`src/rtl/seq_det_pkg.sv`:
```
// seq_det_pkg: shared FSM state type and default widths for the serial
// sequence detector.
package seq_det_pkg;

   localparam int unsigned PAT_W_DEF = 8;
   localparam int unsigned CNT_W_DEF = 16;
   localparam int unsigned WIN_W_DEF = 16;

   typedef enum logic [1:0] {
      IDLE = 2'd0,
      ARM  = 2'd1,
      RUN  = 2'd2,
      DONE = 2'd3
   } seq_state_e;

endpackage

```
`src/rtl/seq_det_shift.sv`:
```
// seq_det_shift: serial history register plus masked pattern comparison.
// hit compares the low `len` bits of {history, in_bit} against the pattern;
// bit 0 of the candidate is the bit currently being presented.
module seq_det_shift
   import seq_det_pkg::*;
#(
   parameter int unsigned PAT_W = PAT_W_DEF,
   parameter int unsigned LEN_W = $clog2(PAT_W) + 1
) (
   input  logic             clk,
   input  logic             reset_n,
   input  logic             clear,
   input  logic             shift_en,
   input  logic             in_bit,
   input  logic [PAT_W-1:0] pattern,
   input  logic [LEN_W-1:0] len,
   output logic             hit
);

   logic [PAT_W-1:0] history_q, history_d;
   logic [PAT_W-1:0] cand;
   logic [PAT_W-1:0] mask;

   // Candidate word, length mask, comparison and next history.
   always_comb begin
      cand = (history_q << 1) | PAT_W'(in_bit);
      mask = '0;
      for (int unsigned i = 0; i < PAT_W; i++) begin
         mask[i] = (i < 32'(len));
      end
      hit = (((cand ^ pattern) & mask) == '0);
      history_d = history_q;
      if (clear) begin
         history_d = '0;
      end else if (shift_en) begin
         history_d = cand;
      end
   end

   // History register.
   always_ff @(posedge clk or negedge reset_n) begin
      if (!reset_n) begin
         history_q <= '0;
      end else begin
         history_q <= history_d;
      end
   end

endmodule

```
`src/rtl/seq_detect_ctrl.sv`:
```
// seq_detect_ctrl: run-controlled serial pattern detector with match counter.
// Optional feature: define SEQ_DET_IRQ_EN to add a sticky irq output set by
// done and cleared by irq_clr (clear wins).
module seq_detect_ctrl
   import seq_det_pkg::*;
#(
   parameter int unsigned PAT_W = PAT_W_DEF,
   parameter int unsigned CNT_W = CNT_W_DEF,
   parameter int unsigned WIN_W = WIN_W_DEF
) (
   input  logic                   clk,
   input  logic                   reset_n,
   input  logic                   start,
   input  logic                   stop,
   input  logic                   in_valid,
   input  logic                   in,
   input  logic [PAT_W-1:0]       cfg_pattern,
   input  logic [$clog2(PAT_W):0] cfg_len,
   input  logic                   cfg_overlap,
   input  logic [WIN_W-1:0]       cfg_window,
   output logic                   busy,
   output logic                   match,
   output logic [CNT_W-1:0]       match_count,
`ifdef SEQ_DET_IRQ_EN
   input  logic                   irq_clr,
   output logic                   irq,
`endif
   output logic                   done
);

   localparam int unsigned LEN_W = $clog2(PAT_W) + 1;

   seq_state_e       state_q, state_d;
   logic [PAT_W-1:0] pattern_q, pattern_d;
   logic [LEN_W-1:0] len_q, len_d;
   logic             overlap_q, overlap_d;
   logic [WIN_W-1:0] window_q, window_d;
   logic [LEN_W-1:0] fill_q, fill_d;
   logic [WIN_W-1:0] bitcnt_q, bitcnt_d;
   logic [CNT_W-1:0] count_q, count_d;
   logic             shift_clear;
   logic             shift_en;
   logic             hit;

   seq_det_shift #(
      .PAT_W (PAT_W),
      .LEN_W (LEN_W)
   ) u_shift (
      .clk      (clk),
      .reset_n  (reset_n),
      .clear    (shift_clear),
      .shift_en (shift_en),
      .in_bit   (in),
      .pattern  (pattern_q),
      .len      (len_q),
      .hit      (hit)
   );

   // Next-state, counters, config latch and Mealy match output.
   always_comb begin
      state_d     = state_q;
      pattern_d   = pattern_q;
      len_d       = len_q;
      overlap_d   = overlap_q;
      window_d    = window_q;
      fill_d      = fill_q;
      bitcnt_d    = bitcnt_q;
      count_d     = count_q;
      shift_clear = 1'b0;
      shift_en    = (state_q == RUN) && in_valid;
      match       = (state_q == RUN) && in_valid &&
                    (fill_q >= (len_q - LEN_W'(1))) && hit;

      unique case (state_q)
         IDLE: begin
            if (start) begin
               state_d = ARM;
            end
         end
         ARM: begin
            pattern_d = cfg_pattern;
            overlap_d = cfg_overlap;
            window_d  = cfg_window;
            if (cfg_len == '0) begin
               len_d = LEN_W'(1);
            end else if (cfg_len > LEN_W'(PAT_W)) begin
               len_d = LEN_W'(PAT_W);
            end else begin
               len_d = cfg_len;
            end
            fill_d      = '0;
            bitcnt_d    = '0;
            count_d     = '0;
            shift_clear = 1'b1;
            state_d     = RUN;
         end
         RUN: begin
            if (in_valid) begin
               bitcnt_d = bitcnt_q + WIN_W'(1);
               if (match && !overlap_q) begin
                  fill_d = '0;
               end else if (fill_q < len_q) begin
                  fill_d = fill_q + LEN_W'(1);
               end
               if (match && (count_q != '1)) begin
                  count_d = count_q + CNT_W'(1);
               end
            end
            // A bit arriving with stop, or the last window bit, is counted first.
            if (stop || (in_valid && (window_q != '0) && (bitcnt_d == window_q))) begin
               state_d = DONE;
            end
         end
         DONE: begin
            state_d = IDLE;
         end
         default: begin
            state_d = IDLE;
         end
      endcase
   end

   // State, latched configuration and counters.
   always_ff @(posedge clk or negedge reset_n) begin
      if (!reset_n) begin
         state_q   <= IDLE;
         pattern_q <= '0;
         len_q     <= LEN_W'(1);
         overlap_q <= 1'b0;
         window_q  <= '0;
         fill_q    <= '0;
         bitcnt_q  <= '0;
         count_q   <= '0;
      end else begin
         state_q   <= state_d;
         pattern_q <= pattern_d;
         len_q     <= len_d;
         overlap_q <= overlap_d;
         window_q  <= window_d;
         fill_q    <= fill_d;
         bitcnt_q  <= bitcnt_d;
         count_q   <= count_d;
      end
   end

   assign busy        = (state_q != IDLE);
   assign done        = (state_q == DONE);
   assign match_count = count_q;

`ifdef SEQ_DET_IRQ_EN
   logic irq_q, irq_d;

   // Sticky interrupt: set by done, clear has priority.
   always_comb begin
      irq_d = irq_q;
      if (irq_clr) begin
         irq_d = 1'b0;
      end else if (state_q == DONE) begin
         irq_d = 1'b1;
      end
   end

   // Interrupt flag register.
   always_ff @(posedge clk or negedge reset_n) begin
      if (!reset_n) begin
         irq_q <= 1'b0;
      end else begin
         irq_q <= irq_d;
      end
   end

   assign irq = irq_q;
`endif

endmodule
```
`config.mk`:
```
export PLATFORM = ihp-sg13g2
export DESIGN_NAME = seq_detect_ctrl
export DESIGN_NICKNAME = d
export VERILOG_FILES = /design/src/rtl/seq_det_pkg.sv /design/src/rtl/seq_det_shift.sv /design/src/rtl/seq_detect_ctrl.sv
export SDC_FILE = /design/constraint.sdc
export NUM_CORES = 1
export LEC_CHECK = 0
export BUFFER_PORTS_ARGS = -buffer_cell sg13g2_buf_2
export CAP_MARGIN = 25
export CORE_UTILIZATION = 59
export CTS_BUF_LIST = sg13g2_buf_4 sg13g2_buf_8 sg13g2_buf_16
export DETAILED_ROUTE_END_ITERATION = 6
export GPL_TIMING_DRIVEN = 1
export HOLD_SLACK_MARGIN = 0.12
export PLACE_DENSITY = 0.82
export SYNTH_ARGS = -nofsm -noshare
export SYNTH_HDL_FRONTEND = slang
export SYNTH_SLANG_ARGS = --single-unit
```
`constraint.sdc`:
```
create_clock -name clk -period 2.08 [get_ports clk]
set_input_delay 0.312 -clock clk [delete_from_list [all_inputs] [get_ports clk]]
set_output_delay 0.312 -clock clk [all_outputs]
set_load 0.005 [all_outputs]
```
======== Word level (Yosys, flattened, before mapping) ========
Cells that the tools add are included.
operators by class
  add/subtract/negate cells ............... 4
  $mul .................................... 0
  div/mod/pow operators ................... 0
  $lt $le $gt $ge ......................... 11
  equal/unequal tests ..................... 10
  shifts and indexed selects .............. 0
  multiplexer cells ....................... 18
  bitwise gates (word level) .............. 3
  reductions and logical operators ........ 19
operator list
  operator               number
  $mux 16                4
  $pmux 16 s2            2
  $add 16x1->16 const B  2
  $mux 4                 5
  $eq 16x16->1           1
  $lt 3x4->1 const A     4
  $ne 16x16->1 const B   1
  $reduce_bool 16->1     1
  $mux 7                 2
  $and 8x8->8            1
  $logic_not 8->1        1
  $lt 1x4->1 const A     2
  $lt 2x4->1 const A     2
  $or 8x1->8             1
  $pmux 2 s4             1
  $pmux 4 s2             1
  $xor 8x8->8            1
  $logic_and 1x1->1      7
  $reduce_and 3->1       2
  $reduce_bool 2->1      3
  $add 4x1->4 const B    1
  $eq 2x2->1 const B     2
  $ge 4x4->1             1
  $gt 4x4->1 const B     1
  13 further kinds       16
word-level totals
  register bits ........................... 74
  bits in latches ......................... 0
  bits in writable memories ............... 0
  bits in read-only memories .............. 0
  input port bits ......................... 35
  output and inout bits ................... 19
  logic and storage cells ................. 74
  memories ................................ 0

======== Logic depth before layout (Yosys ltp) ========
  depth in word-level cells ............... 9
  depth in mapped cells ................... 12
  mapped depth without buffers ............ 8

======== By module ========
A second synthesis with hierarchy kept.
unflattened totals
  cells, all modules ...................... 565
  area total of the unflattened synthesis .. 8659.9 sq um
modules (own cells, without submodules)
  module           times used  cells an instance  area an instance (sq um)  seq. area each (sq um)
  seq_detect_ctrl  1           513                7863.4                    3282.2
  seq_det_shift    1           52                 796.5                     342.9

======== Worst setup path after synthesis ========
OpenSTA, ideal clock, no wires.
  path kind ............................... input to register
  start ................................... in in_valid
  end ..................................... reg state_q[0]
  setup time .............................. 117 ps
  data arrival time ....................... 1392 ps
  required time ........................... 1963 ps
  path slack .............................. 571 ps
  stages on the path ...................... 10
  path buffers ............................ 3
  cell sequence ........................... and3_1 > buf_2 > and4_1 > buf_4 > and2_1 > buf_4 > mux2_1 > nand2b_1 > a221oi_1 > a21o_1
on the way
  word-level cells in the longest chain between the ends .. 7
  elaborated cells between the ends (all ways) .. 8
  those cells by class .................... eq/ne: 2; mux: 2; reduce/logical: 4
RTL lines
  what                            line                    source
  start: declaration              seq_detect_ctrl.sv:15   input logic in_valid,
  $mux 16                         seq_detect_ctrl.sv:98   if (in_valid) begin
  $mux 16                         seq_detect_ctrl.sv:74   unique case (state_q)
  $eq 16x16->1                    seq_detect_ctrl.sv:110  if (stop || (in_valid && (window_q != '0) && (bitcnt_d == window_q))) begin
  $logic_and 1x1->1 (*)           seq_detect_ctrl.sv:110
  $logic_or 1x1->1 (*)            seq_detect_ctrl.sv:110
  $ne 2x1->1 (no line) (*)        n/a
  $reduce_and 2->1 (no line) (*)  n/a
  end signal: assignment          seq_detect_ctrl.sv:135  state_q <= state_d;
  end: declaration                seq_detect_ctrl.sv:33   seq_state_e state_q, state_d;
Every way passes the cells marked *; elsewhere a longest branch is shown, timed or not. The select of a mux whose other input is x is not followed.
A chain may end at the register's enable or synchronous reset.

======== Worst setup path after layout ========
  start ................................... reg len_q[3]
  end ..................................... out match
on the way
  word-level cells in the longest chain between the ends .. 4
  elaborated cells between the ends (all ways) .. 14
  those cells by class .................... add/sub: 1; order compare: 9; bitwise: 1; reduce/logical: 3
RTL lines
  what                                                         line                                        source
  start: declaration                                           seq_detect_ctrl.sv:35                       logic [LEN_W-1:0] len_q, len_d;
  start signal: assignment                                     seq_detect_ctrl.sv:137                      len_q <= len_d;
  $sub 4x1->4, or another cell as far along                    seq_detect_ctrl.sv:72                       (fill_q >= (len_q - LEN_W'(1))) && hit;
  $ge 4x4->1 / $and 8x8->8 (equally long branches)             seq_detect_ctrl.sv:72, seq_det_shift.sv:31
  $logic_and 1x1->1 / $logic_not 8->1 (equally long branches)  seq_detect_ctrl.sv:71, seq_det_shift.sv:31
  $logic_and 1x1->1 (*)                                        seq_detect_ctrl.sv:72
  end: declaration                                             seq_detect_ctrl.sv:22                       output logic match,
Every way passes the cells marked *; elsewhere a longest branch is shown, timed or not.

==> impl_metrics.ini <==
[status]
status = finished, violations left
violations = max-fanout violations

[setup_path]
crit_chain = inv_1 > nand2_1 > o21ai_1 > nand4_1 > a221oi_1 > buf_2 > buf_2
cp_data_required_time_ns = 1.77
critPathTopFamily = buffers and inverters
worst_path_max_delay_cell = dfrbpq_1
timing.critical_path.mode_cell = buf_2
worstSetupEndpointType = output pin
crit_arrival_ns = 1.62
path_buf_inv = 3
crit_path_max_fanout = 5
path_class = reg2out
max_stage_delay_ns = 0.23
cp-start-kind = flop

[cts]
ctsHtreeMaxLevel = 4
cts_buffers = 17
cts.sinks = 74
cts_tree = done
path_clk_slew_ns = 0.03
cts_buffer_depth = 2
clk_latency_ns = 0.46
root_buffer = buf_4

[cells_and_area]
area_growth_pct = 18.88
nFillCells = 589
multi_input_area_um2 = 4032
drive_gt1_share_pct = 13.04
antennaDiodeCount = 0
ff_latch_area_um2 = 3625
fin_nets = 683

[floorplan]
rows = 31
coreArea_um2 = 13890
dieArea_um2 = 23730
die_w_um = 154.0
io_pins = 54
n_tap_cell = 0
start_util_pct = 60.17
die_h_um = 154.0

[global_route]
overflow = 0
global_route.usage.metal2_pct = 26.02
grt_pass1_vias = 4201
grt_util_metal4_pct = 0.8306
grtUsageTotal_pct = 9.768
grt_pass1_wl_um = 26900
busiest_layer = Metal2
grt_max_degree = 17
use_metal3_pct = 13.81
antenna_found_initial = 0

[sta]
tightest_slew_ns = 0.5412
final_hold_viol_count = 0
tns_ns = 0
relSlewSlack_pct = 78.42
period_share_pct = 93.07
setup_viol = 0
fin_crit_ns = 1.936
fmax_mhz = 516.6
drv_fanout = 1
setup_ws_ns = 0.1442
rsz0062_at_grt = false
fin_skew_ns = 0.01363
finalMaxSlewViolations = 0

[drt]
routed_wirelength_um = 16630
drc = 0
vias_per_cell = 6.561
drt.antenna.violating_nets = 0
drt_pre_antenna_iters = 5
drt_iter0_drc = 355
wl_per_cell_um = 25.50
vias = 4278

[placement]
place_congestion = 0.5059
dp_hpwl_um = 11630
place_ws_ns = 0.2352
io_buffers = 53

[synth]
yosys_register_bits = 74
netlist_instances = 545
synth.distinct_cells = 35
ys_seq_area_share_pct = 43.37
syn_avg_cell_area_um2 = 15.34
yosys_warnings = 1
synthesis.nets = 580
syn-cell-area_um2 = 8359

[pwr]
p_total_w = 0.006291
ir_drop_uv = 12650
power_density_nw_per_um2 = 633.1
p_leak_nw = 327.4

[run]
cap_violations = 0

[min_path]
min_path_type = in2reg
worst min-delay path: cells and delay by family:
family                 cells  cell delay (ns)
AOI/OAI and AO/OA          2             0.15
buffers and inverters      1             0.06
and+or+nand+nor            1             0.03
sequential cells by signal (all words and copies together), names as in the netlist:
register           cells
overlap_q              1
u_shift.history_q      7
window_q              16
match_count           16
state_q                2
pattern_q              8
bitcnt_q              16
len_q                  4
fill_q                 4
final timing paths:
check,start,endpoint,slack [ns],cells after the start
min in group asynchronous,reset_n,u_shift.history_q[3],0.44,2
worst max register to register,len_q[3],match_count[10],0.27,10
worst min-delay path,stop,state_q[0],0.14,4
worst min register to register,u_shift.history_q[6],u_shift.history_q[6],0.31,2
max in group asynchronous,reset_n,bitcnt_q[14],1.04,5
worst max-delay path,len_q[3],match,0.14,7
kinds of logic (layout without fill, tap and decap cells):
logic type	count (synthesis)	count (layout)	share of synthesized area, %
and+or+nand+nor	222	222	23.88
AOI/OAI and AO/OA	127	127	14.58
DFF	74	74	43.37
buffers and inverters	72	179	8.401
xor gates and xnor gates	25	25	4.341
muxes	25	25	5.427
area by class of cell:
| cell class | instances | area share, % |
|---|---|---|
| repair buffers | 135 | 13.97 |
| inverters | 21 | 1.205 |
| clock buffers | 17 | 7.449 |
| multi-input cells | 399 | 40.57 |
| clock inverters | 6 | 0.3286 |
| flip-flops and latches | 74 | 36.48 |
cells in the mapped netlist, drive strengths merged:
| master | instances | area [um^2] |
|---|---|---|
| a21o | 6 | 76.20 |
| a21oi | 40 | 368.3 |
| a221oi | 4 | 58.06 |
| a22oi | 10 | 108.5 |
| and2 | 20 | 181.4 |
| and3 | 5 | 63.50 |
| and4 | 3 | 45.36 |
| buf | 51 | 582.4 |
| dfrbpq | 74 | 3625 |
| inv | 21 | 119.8 |
| mux2 | 25 | 453.6 |
| nand2 | 47 | 352.0 |
| nand2b | 9 | 87.09 |
| nand3 | 33 | 299.4 |
| nand3b | 10 | 127.0 |
| nand4 | 11 | 119.8 |
| nor2 | 44 | 319.3 |
| nor2b | 12 | 108.9 |
| nor3 | 17 | 168.7 |
| nor4 | 8 | 87.09 |
| o21ai | 67 | 607.8 |
| or2 | 1 | 9.072 |
| or3 | 1 | 12.70 |
| or4 | 1 | 14.52 |
| xnor2 | 11 | 159.7 |
| xor2 | 14 | 203.2 |
where the power goes:
group          total [W]  internal [W]  switching, W
Combinational    0.00171      0.000790      0.000915
Clock            0.00166       0.00118      0.000476
Sequential       0.00293       0.00256      0.000366
Total            0.00629       0.00453       0.00176
per-stage QoR:
| step | area (um^2) | std cells | util (%) | hold slack (ns) |
|---|---|---|---|---|
| global placement | 8627 | 594 | 62.10 | 0.2885 |
| detailed placement | 8627 | 594 | 62.10 | 0.2933 |
| finish | 9937 | 652 | 71.53 | 0.1445 |
| CTS | 9914 | 649 | 71.36 | 0.1301 |
| global route | 9937 | 652 | 71.53 | 0.1260 |
| floorplan | 8359 | 545 | - | 0.2770 |
metal layers:
| metal | up-vias | routed length, um |
|---|---|---|
| Metal1 | 2148 | - |
| Metal2 | 1981 | 8953 |
| Metal3 | 147 | 6750 |
| Metal4 | 2 | 923 |
| Metal5 | - | 1 |
placed cells by master, fill, tap and decap left out, types with 3 or more instances in the layout:
master and count:
a21o_1 6, dlygate4sd3_1 31, buf_16 16, buf_1 45, nand3_1 33, nand2_2 3, nand2b_1 8, buf_2 57
dfrbpq_1 74, nor3_1 15, nand3b_1 10, nand4_1 11, o21ai_1 67, and3_1 5, nand2_1 44, xnor2_1 11
nor2b_1 12, a221oi_1 4, nor2_1 44, nor4_1 8, xor2_1 14, and2_1 20, a22oi_1 10, a21oi_1 39
inv_1 26, mux2_1 25
repair_timing:
action,4_1_cts,5_1_grt
gates cloned,0,0
gates resized for setup,0,1
setup buffers,1,3
setup endpoints to repair,1,1
hold buffers,31,0
hold endpoints to repair,34,0
pin swaps,1,0
Note: power is estimated with default switching activity, not from simulation.
